===== src/rtl/mux32_rr_arbiter.sv =====
// Round-robin arbiter sharing one 32:1 single-bit mux among 32 requesters.
// Grants are registered, bounded to MAX_HOLD cycles, and followed by one idle bubble.
module mux32_rr_arbiter #(
  parameter int MAX_HOLD = 8,
  parameter int HOLD_W   = 8
) (
  input  logic        clk,
  input  logic        rst_n,
  input  logic [31:0] req,
  input  logic        done,
  input  logic        mux_out,
  output logic [4:0]  sel,
  output logic [31:0] grant,
  output logic        valid,
  output logic        data,
  output logic        expired
);

  // Handshake: a requester holds req[i] high until served; the owner keeps
  // req[sel] high while it wants the mux and pulses done for one cycle to release.
  typedef enum logic {IDLE, BUSY} state_t;

  state_t            state_q, state_d;
  logic [4:0]        ptr_q, ptr_d;
  logic [4:0]        sel_q, sel_d;
  logic [31:0]       grant_q, grant_d;
  logic [HOLD_W-1:0] cnt_q, cnt_d;
  logic              expired_q, expired_d;
  logic [4:0]        win;
  logic [4:0]        idx;

  // Scan from the farthest offset down so the set bit closest to ptr wins.
  always_comb begin
    win = ptr_q;
    idx = ptr_q;
    for (int i = 31; i >= 0; i--) begin
      idx = ptr_q + 5'(i);
      if (req[idx]) win = idx;
    end
  end

  always_comb begin
    state_d   = state_q;
    ptr_d     = ptr_q;
    sel_d     = sel_q;
    grant_d   = grant_q;
    cnt_d     = cnt_q;
    expired_d = 1'b0;
    case (state_q)
      IDLE: begin
        if (req != 32'd0) begin
          state_d = BUSY;
          sel_d   = win;
          grant_d = 32'd1 << win;
          cnt_d   = HOLD_W'(1);
        end
      end
      BUSY: begin
        if (!req[sel_q] || done || (cnt_q == HOLD_W'(MAX_HOLD))) begin
          // A done arriving with the tenure limit counts as a normal release.
          expired_d = req[sel_q] && !done;
          state_d   = IDLE;
          ptr_d     = sel_q + 5'd1;
          grant_d   = 32'd0;
          cnt_d     = '0;
        end else begin
          cnt_d = cnt_q + HOLD_W'(1);
        end
      end
      default: state_d = IDLE;
    endcase
  end

  always_ff @(posedge clk or negedge rst_n) begin
    if (!rst_n) begin
      state_q   <= IDLE;
      ptr_q     <= 5'd0;
      sel_q     <= 5'd0;
      grant_q   <= 32'd0;
      cnt_q     <= '0;
      expired_q <= 1'b0;
    end else begin
      state_q   <= state_d;
      ptr_q     <= ptr_d;
      sel_q     <= sel_d;
      grant_q   <= grant_d;
      cnt_q     <= cnt_d;
      expired_q <= expired_d;
    end
  end

  assign sel     = sel_q;
  assign grant   = grant_q;
  assign valid   = (state_q == BUSY);
  assign expired = expired_q;
  assign data    = mux_out & valid;

endmodule


===== config.mk =====
export PLATFORM = asap7
export DESIGN_NAME = mux32_rr_arbiter
export DESIGN_NICKNAME = d
export VERILOG_FILES = /design/src/rtl/mux32_rr_arbiter.sv
export SDC_FILE = /design/constraint.sdc
export NUM_CORES = 1
export LEC_CHECK = 0
export ABC_AREA = 1
export BUFFER_PORTS_ARGS = -buffer_cell BUFx3_ASAP7_75t_R
export CAP_MARGIN = 25
export CORE_UTILIZATION = 30
export CORNER = WC
export CTS_BUF_LIST = BUFx4_ASAP7_75t_R BUFx8_ASAP7_75t_R BUFx16f_ASAP7_75t_R
export CTS_CLUSTER_SIZE = 12
export DETAILED_ROUTE_END_ITERATION = 7
export GPL_TIMING_DRIVEN = 0
export PLACE_DENSITY = 0.45
export RECOVER_POWER = 50
export SYNTH_ARGS = -nofsm -noshare
export SYNTH_HDL_FRONTEND = slang
export SYNTH_SLANG_ARGS = --single-unit
export TNS_END_PERCENT = 10

===== constraint.sdc =====
# times in ps, capacitances in fF
create_clock -name clk -period 1320 [get_ports clk]
set_input_delay 66 -clock clk [delete_from_list [all_inputs] [get_ports clk]]
set_output_delay 66 -clock clk [all_outputs]
set_load 0.5 [all_outputs]

* After elaboration in Yosys (flattened, before gate mapping)
Cells that the tools add are included. W data, S select, Z words.
Storage, ports and cells: bits in read-only memories 0, output and inout port bits 40, memories 0, input bits 36, logic and storage cells 196, latch bits 0, memory bits (writable) 0, register bits after elaboration 52
Cells by class: bitwise gates (word level) 2, reduce and logical (&&, ||, !) cells 9, divide/modulo/power cells 0, $add $sub $neg 33, multiplexer cells 109, $lt $le $gt $ge 33, equal/unequal tests 3, shift-type cells 1, multipliers 0
Operators with widths (count):
- $lt A5 B6 Y1 const B | 33
- $bmux W1 S5 | 33
- $mux W5 | 32
- $add A5 B5 Y5 const B | 16
- $mux W32 | 2
- $pmux W32 S2 | 1
- $add A5 B4 Y5 const B | 8
- $mux W1 | 37
- $reduce_bool A32 Y1 | 1
- $shl A1 B5 Y32 const A | 1
- $add A5 B3 Y5 const B | 4
- $mux W8 | 2
- $pmux W8 S2 | 1
- $add A5 B1 Y5 const B | 2
- $add A5 B2 Y5 const B | 2
- $add A8 B1 Y8 const B | 1
- $eq A8 B4 Y1 const B | 1
- $reduce_and A2 Y1 | 3
- $logic_not A1 Y1 | 2
- $logic_or A1 B1 Y1 | 2
- $ne A2 B1 Y1 const B | 1
- $ne A2 B2 Y1 const B | 1
- $pmux W1 S2 | 1
- $and A1 B1 Y1 | 1
- 2 further kinds | 2

* Logic depth before layout (Yosys ltp)
Gate-level depths: netlist of run 1.
depth in word-level cells 38, gate-level depth with buffers 33, depth with buffers taken out 31

* Worst setup path after synthesis of run 1
No wires, ideal clock.
path type reg-to-reg, from register ptr_q[0], to register grant_q[21], in the netlist grant[21], stages on the path, launching flop included 30, setup slack 368.8 ps, clock period less this slack 951.2 ps, path buffers 2, arrival 912.4 ps, cell sequence DFFASRHQNx1 > BUFx12f > XOR2x2 > BUFx12f > OAI21x1 > AOI21x1 > OAI21x1 > AOI21x1 > NOR2x2 > OAI21x1 > AOI21x1 > OAI21x1 > AOI21x1 > OAI21x1 > AOI21x1 > OAI21x1 > AOI21x1 > OAI21x1 > AOI21x1 > OAI21x1 > AOI21x1 > OAI21x1 > AOI21x1 > OAI21x1 > NAND3x1 > NAND2x2 > OAI21x1 > AOI21x1 > NAND2x1 > OAI21x1
On the way: word-level cells in the longest chain between the ends 38, elaborated cells on any way between the ends 130
RTL lines:
- start: declaration | RTL line 24 | logic [4:0] ptr_q, ptr_d;
- start signal: assignment | RTL line 84 | ptr_q <= ptr_d;
- $add A5 B5 Y5 | RTL line 37 | idx = ptr_q + 5'(i);
- $bmux W1 S5 | RTL line 38 | if (req[idx]) win = idx;
- $mux W1 (implied by the code) | RTL line 38
- $mux W5 (31 in a row) | RTL line 38
- $mux W5 * | RTL line 38
- $shl A1 B5 Y32 * | RTL line 54 | grant_d = 32'd1 << win;
- $mux W32 * | RTL line 51 | if (req != 32'd0) begin
- $pmux W32 S2 * | RTL line 49 | case (state_q)
- end signal: assignment | RTL line 86 | grant_q <= grant_d;
- end: declaration | RTL line 26 | logic [31:0] grant_q, grant_d;
Every way passes the cells marked *; elsewhere a longest branch is shown, timed or not. The select of a mux whose other input is x is not followed. A chain may end at the register's enable or synchronous reset.

* Worst setup path in the final report of run 1
from register ptr_q[0], to register grant_q[29], in the netlist grant[29]
The elaborated chain is that of the path after synthesis.

==> results by group, run 1 <==
Cells and area
  – Fill count: 2393
  – Commonest non-fill, non-tap cell in the layout: INVx1
  – Non-Filler Instances: 1626
  – Most frequent cells in the layout: INVx1, OAI21x1, NOR2x1
  – Share of layout cells above drive strength 1: 0.203
  – Layout area overhead: 10.3%
  – Final Net Count: 1505
  – FF/Latch Area: 19.7 um2
  – Multi-input gate area: 101 um2
  – N_diodes: 0

STA
  – Fin. max-slew vios: 53
  – Worst slew margin relative to its limit: -0.130
  – Setup violators final: 0
  – Clk_skew: 4.80 ps
  – Worst-Margin Slew: 362 ps
  – Setup TNS: 0 ps
  – Min Tclk post-route: 1083 ps
  – RSZ-0062 raised after global routing: no
  – Final Hold Vio Count: 0
  – Fmax: 0.924 GHz
  – Final period util: 0.820

Setup path
  – Flop-to-flop setup slack: 237 ps
  – Worst-path fanout max: 10
  – Reg2reg path depth: 31
  – CP max stage cell: DFFASRHQNx1
  – Critical Path End: grant[29]$_DFFE_PN0P_
  – Worst EP arrival: 1123 ps
  – Crit. End Element: flip-flop
  – CP dominant cell by count: OAI21x1
  – CP Data Required Time: 1360 ps
  – Critical path launch point type: flip-flop
  – Worst stage delay on the critical path: 105 ps
  – RR Startpoint: ptr_q[0]$_DFFE_PN0P_
  – Crit Path Class: flip-flop to flip-flop
  – FF-to-FF End: grant[29]$_DFFE_PN0P_
  – Critical path origin: ptr_q[0]$_DFFE_PN0P_

Worst hold path
  – Hold crit path type: input pin to flip-flop

Clock network
  – H-Tree Depth: 2
  – Worst-Skew Late Latency: 72 ps
  – CTS Buffer Depth: 2
  – Clk sink count: 52
  – Post-CTS Resized: 0
  – Reg clk slew, reported paths: 26 ps
  – Number of post-CTS setup repair buffers: 0
  – CTS Hold Bufs: 0
  – CTS Root Cell: BUFx8
  – CTS Buf Count: 5
  – TritonCTS clock tree: done

Floorplanning
  – Top-level port count: 76
  – Row count: 78
  – Die area: 547 um2
  – Die W: 23.4 um
  – Initial Util: 0.306
  – Die H: 23.4 um
  – Core Area: 449 um2

Run
  – Max Cap Viol: 0

Routing
  – First-pass detailed-route iteration total: 3
  – Routed len/inst: 2.40 um
  – Vias: 11200
  – Via/cell ratio: 6.92
  – Final ANT Viol Nets: 0
  – DRT iter0 DRCs: 113
  – DRT Wirelength: 3.90 mm
  – Residual DRC: 0

Synth
  – Post-synth cell types: 37
  – #FFs+latches synth: 52
  – Synth Area per Inst: 0.103 um2
  – Yosys warnings: 1
  – Sequential area share after synthesis: 0.144
  – Area of the mapped netlist: 137 um2
  – Post-synthesis instance total: 1336

Place
  – Placed Cells: 1618
  – Post-DP HPWL: 3.30 mm
  – Count of port buffers added during placement: 75
  – Final RePlAce weighted congestion: 0.596

Run status
  – Failing checks: slew limit
  – Status: finished with violations

Global route
  – GRT overflow: 0
  – Vias in the first global route: 10000
  – Largest net degree at the start of global routing: 53
  – GRT Util Overall: 0.0848
  – First-pass GRT wire length: 5.82 mm
[sequential cells by signal, summed over array words and instances (netlist names)]
register / flops
expired: 1
ptr_q: 5
grant: 32
valid: 1
sel: 5
cnt_q: 8
[worst max-delay path: cells and delay by family, from the launching register on]
kind            cells  cell delay, ps
compound gates     22             605
simple gates        5             179
buf+inv             4             150
flops               1             105
[stage by stage]
stage,setup slack [ps],area (um2),utilization,hold WS [ps]
final,237,151,0.337,36.3
after floorplan,369,139,-,37.8
after detailed placement,240,151,0.335,83.7
after CTS,239,152,0.338,34.1
after global placement,242,151,0.335,84.1
after global routing,185,151,0.337,35.1
[synth_stat cells (all sizes together)]
cell type  number  area share
AND2           79       0.051
AND3            9      0.0057
AND4            3      0.0022
AND5            3      0.0025
AO21          149       0.095
AO221           5      0.0053
AO32            8      0.0068
AOI21         136        0.12
AOI221          2      0.0030
BUF            57       0.040
DFFASRHQN      52        0.14
INV           246       0.081
NAND2         152        0.10
NAND3          18       0.022
NOR2          159        0.10
NOR3            5      0.0058
OA21           31       0.023
OA211           3      0.0025
OA31            2      0.0032
OAI21         189        0.16
OR3             8      0.0051
OR4             2      0.0015
OR5             1     0.00085
TIEHI           1     0.00032
XNOR2           1      0.0012
XOR2           15       0.018
[how the worst min path moves through the flow]
stage / start / end / depth (start not counted)
global route: done / expired$_DFF_PN0_ / 3
floorplan: rst_n / cnt_q[0]$_DFFE_PN0P_ / 0
global placement: sel[4]$_DFFE_PN0P_ / sel[4]$_DFFE_PN0P_ / 1
finish: done / expired$_DFF_PN0_ / 3
CTS: done / expired$_DFF_PN0_ / 3
detailed placement: sel[4]$_DFFE_PN0P_ / sel[4]$_DFFE_PN0P_ / 1
[cells by family after synthesis]
kind of cell	after synthesis	share of synthesized area
flops	52	0.144
compound gates	525	0.415
xor+xnor	16	0.0187
simple gates	439	0.301
buf+inv	303	0.121
other cells	1	0.000319
[routing by layer]
metal	vias to the layer above	routed length, um	track usage
M7	-	0	0
M6	0	0	0
M5	0	21	0.00492
M4	28	204	0.0152
M3	398	1880	0.170
M2	6282	1790	0.219
M1	4538	-	-
[cell type report]
cell class | count | area share
clock inverters | 2 | 0.000867
multi-input cells | 980 | 0.666
flip-flops and latches | 52 | 0.130
clock buffers | 6 | 0.00645
repair buffers | 75 | 0.0413
inverters | 246 | 0.0733
tie cells | 52 | 0.0150
well taps | 156 | 0.0300
plain buffers | 57 | 0.0366
Power of run 1 is left out: the tool's default activity adds up to more than one toggle a clock period on the data nets, which glitch-free logic cannot reach.
==> run 2: changes to the inputs <==
==> constraint.sdc (replaced) <==
# times in ps, capacitances in fF
create_clock -name clk -period 1090 [get_ports clk]
set_input_delay 54.5 -clock clk [delete_from_list [all_inputs] [get_ports clk]]
set_output_delay 54.5 -clock clk [all_outputs]
set_load 0.5 [all_outputs]
==> results by group, run 2 (synthesized netlist as in run 1, its figures left out) <==
Clock network
  – CTS Buf Count: 5 (unchanged)
  – Worst-Skew Late Latency: 72 ps (about the same)
  – H-Tree Depth: 2 (unchanged)
  – TritonCTS clock tree: done
  – CTS Buffer Depth: 2 (unchanged)
  – CTS Hold Bufs: 0 (unchanged)
  – Clk sink count: 52 (unchanged)
  – Reg clk slew, reported paths: 26 ps (about the same)
  – CTS Root Cell: BUFx8

Floorplanning
  – Die H: 23.4 um (unchanged)
  – Top-level port count: 76 (unchanged)
  – Initial Util: 0.306 (unchanged)
  – Core Area: 449 um2 (unchanged)
  – Row count: 78 (unchanged)
  – Die area: 547 um2 (unchanged)
  – Die W: 23.4 um (unchanged)

Setup path
  – Worst-path fanout max: 10 (unchanged)
  – Worst EP arrival: 1081 ps (-42 ps)
  – CP max stage cell: DFFASRHQNx1
  – CP top delay family: compound AO/OA/AOI/OAI gates
  – Critical path launch point type: flip-flop
  – Worst stage delay on the critical path: 105 ps (about the same)
  – CP dominant cell by count: OAI21x1
  – CP Data Required Time: 1127 ps (-233 ps)
  – Buffers & Inverters on Critical Path: 5 (+1)
  – Reg2reg path depth: 30 (-3.2%)
  – CP Depth: 30 (-3.2%)
  – Crit. End Element: flip-flop
  – Crit Path Class: flip-flop to flip-flop

Cells and area
  – Fill count: 2414 (+0.88%)
  – N_diodes: 0 (unchanged)
  – Commonest non-fill, non-tap cell in the layout: INVx1
  – Share of layout cells above drive strength 1: 0.223 (+0.0194)
  – Final Net Count: 1534 (+1.9%)
  – Max FFs per register: 32 (unchanged)
  – Layout area overhead: 12.3%
  – Most frequent cells in the layout: INVx1, OAI21x1, NOR2x1

Routing
  – Wire length on M4: 207 um (+1.5%)
  – Via/cell ratio: 6.92 (about the same)
  – Residual DRC: 0 (unchanged)
  – M2 wire length: 1.79 mm (-0.11%)
  – Final ANT Viol Nets: 0 (unchanged)
  – First-pass detailed-route iteration total: 3 (unchanged)
  – DRT Wirelength: 3.91 mm (+0.26%)
  – Routed len/inst: 2.36 um (-1.5%)
  – M3 WL: 1.89 mm (+0.37%)
  – Vias: 11400 (+1.8%)
  – Max Used Layer: M5
  – DRT iter0 DRCs: 137 (+21%)

Global route
  – Vias in the first global route: 10000 (unchanged)
  – GRT Util Overall: 0.0848 (unchanged)
  – First-pass GRT wire length: 5.82 mm (unchanged)
  – Largest net degree at the start of global routing: 53 (unchanged)
  – GRT overflow: 0 (unchanged)

STA
  – Setup violators final: 0 (unchanged)
  – Fmax: 0.959 GHz (+3.8%)
  – Worst-Margin Slew: 359 ps (-2.07 ps)
  – Setup TNS: 0 ps (unchanged)
  – Worst slew margin relative to its limit: -0.123 (+0.00648)
  – Min Tclk post-route: 1043 ps (-39.5 ps)
  – RSZ-0062 raised after global routing: no
  – Fin. max-slew vios: 53 (unchanged)
  – Final Hold Vio Count: 0 (unchanged)
  – Clk_skew: 5.17 ps (+0.366 ps)
  – Final period util: 0.957 (+0.137)

Worst hold path
  – Hold Path Stages: 3 (unchanged)
  – Hold crit path type: input pin to flip-flop

Place
  – Post-DP HPWL: 3.30 mm (unchanged)
  – Final RePlAce weighted congestion: 0.596 (unchanged)
  – Count of port buffers added during placement: 75 (unchanged)

Run status
  – Failing checks: slew limit
  – Status: finished with violations

Run
  – Max Cap Viol: 0 (unchanged)
==> run 2: what timing repair did <==
item	4_1_cts	5_1_grt
setup buffers	0	29
endpoints found under the setup margin	0	32
gates resized for setup	0	11
==> run 2: layout make-up <==
class                      count  area, um2  share of cell area
clock inverter                 2      0.131            0.000851
tie                           52       2.27              0.0148
clock buffer                   6      0.977             0.00634
inverter                     246       11.2              0.0724
tap                          156       4.55              0.0295
sequential                    52       19.7               0.128
buffer                        57       5.66              0.0367
timing repair buffer         104       8.68              0.0563
multi-input combinational    980        101               0.655
==> run 2: worst min-delay path, stage by stage <==
cell     delay [ps]
BUFx3            19
AOI21x1          15
AND2x2           32
==> run 2: stage by stage <==
| step | cells | cell area [um2] | util | hold WS (ps) | worst slack (ps) |
|---|---|---|---|---|---|
| 6_report | 1655 | 154 | 0.343 | 24.9 | 46.8 |
| 5_1_grt | 1655 | 154 | 0.343 | 23.6 | 1.21 |
| 4_1_cts | 1626 | 152 | 0.338 | 22.6 | 9.43 |
| 3_5_place_dp | 1618 | 151 | 0.335 | 83.7 | 10.5 |
| 3_3_place_gp | 1618 | 151 | 0.335 | 84.1 | 12.1 |
| 2_1_floorplan | 1387 | 139 | - | 26.3 | 139 |
==> run 2: final timing paths <==
path,start,end,slack (ps)
worst max-delay path,ptr_q[0]$_DFFE_PN0P_,grant[31]$_DFFE_PN0P_,47
worst min-delay path,done,expired$_DFF_PN0_,25
worst max register to register,ptr_q[0]$_DFFE_PN0P_,grant[31]$_DFFE_PN0P_,47
worst min register to register,sel[4]$_DFFE_PN0P_,sel[4]$_DFFE_PN0P_,85
max in group asynchronous,rst_n,sel[0]$_DFFE_PN0P_,955
min in group asynchronous,rst_n,grant[2]$_DFFE_PN0P_,60
==> run 2: per-layer routing <==
metal,global-route usage,vias up
M1,-,4596
M2,0.219,6404
M3,0.170,413
M4,0.0152,34
M5,0.00492,0
M6,0,0
M7,0,-
Power of run 2 is left out for the same reason.
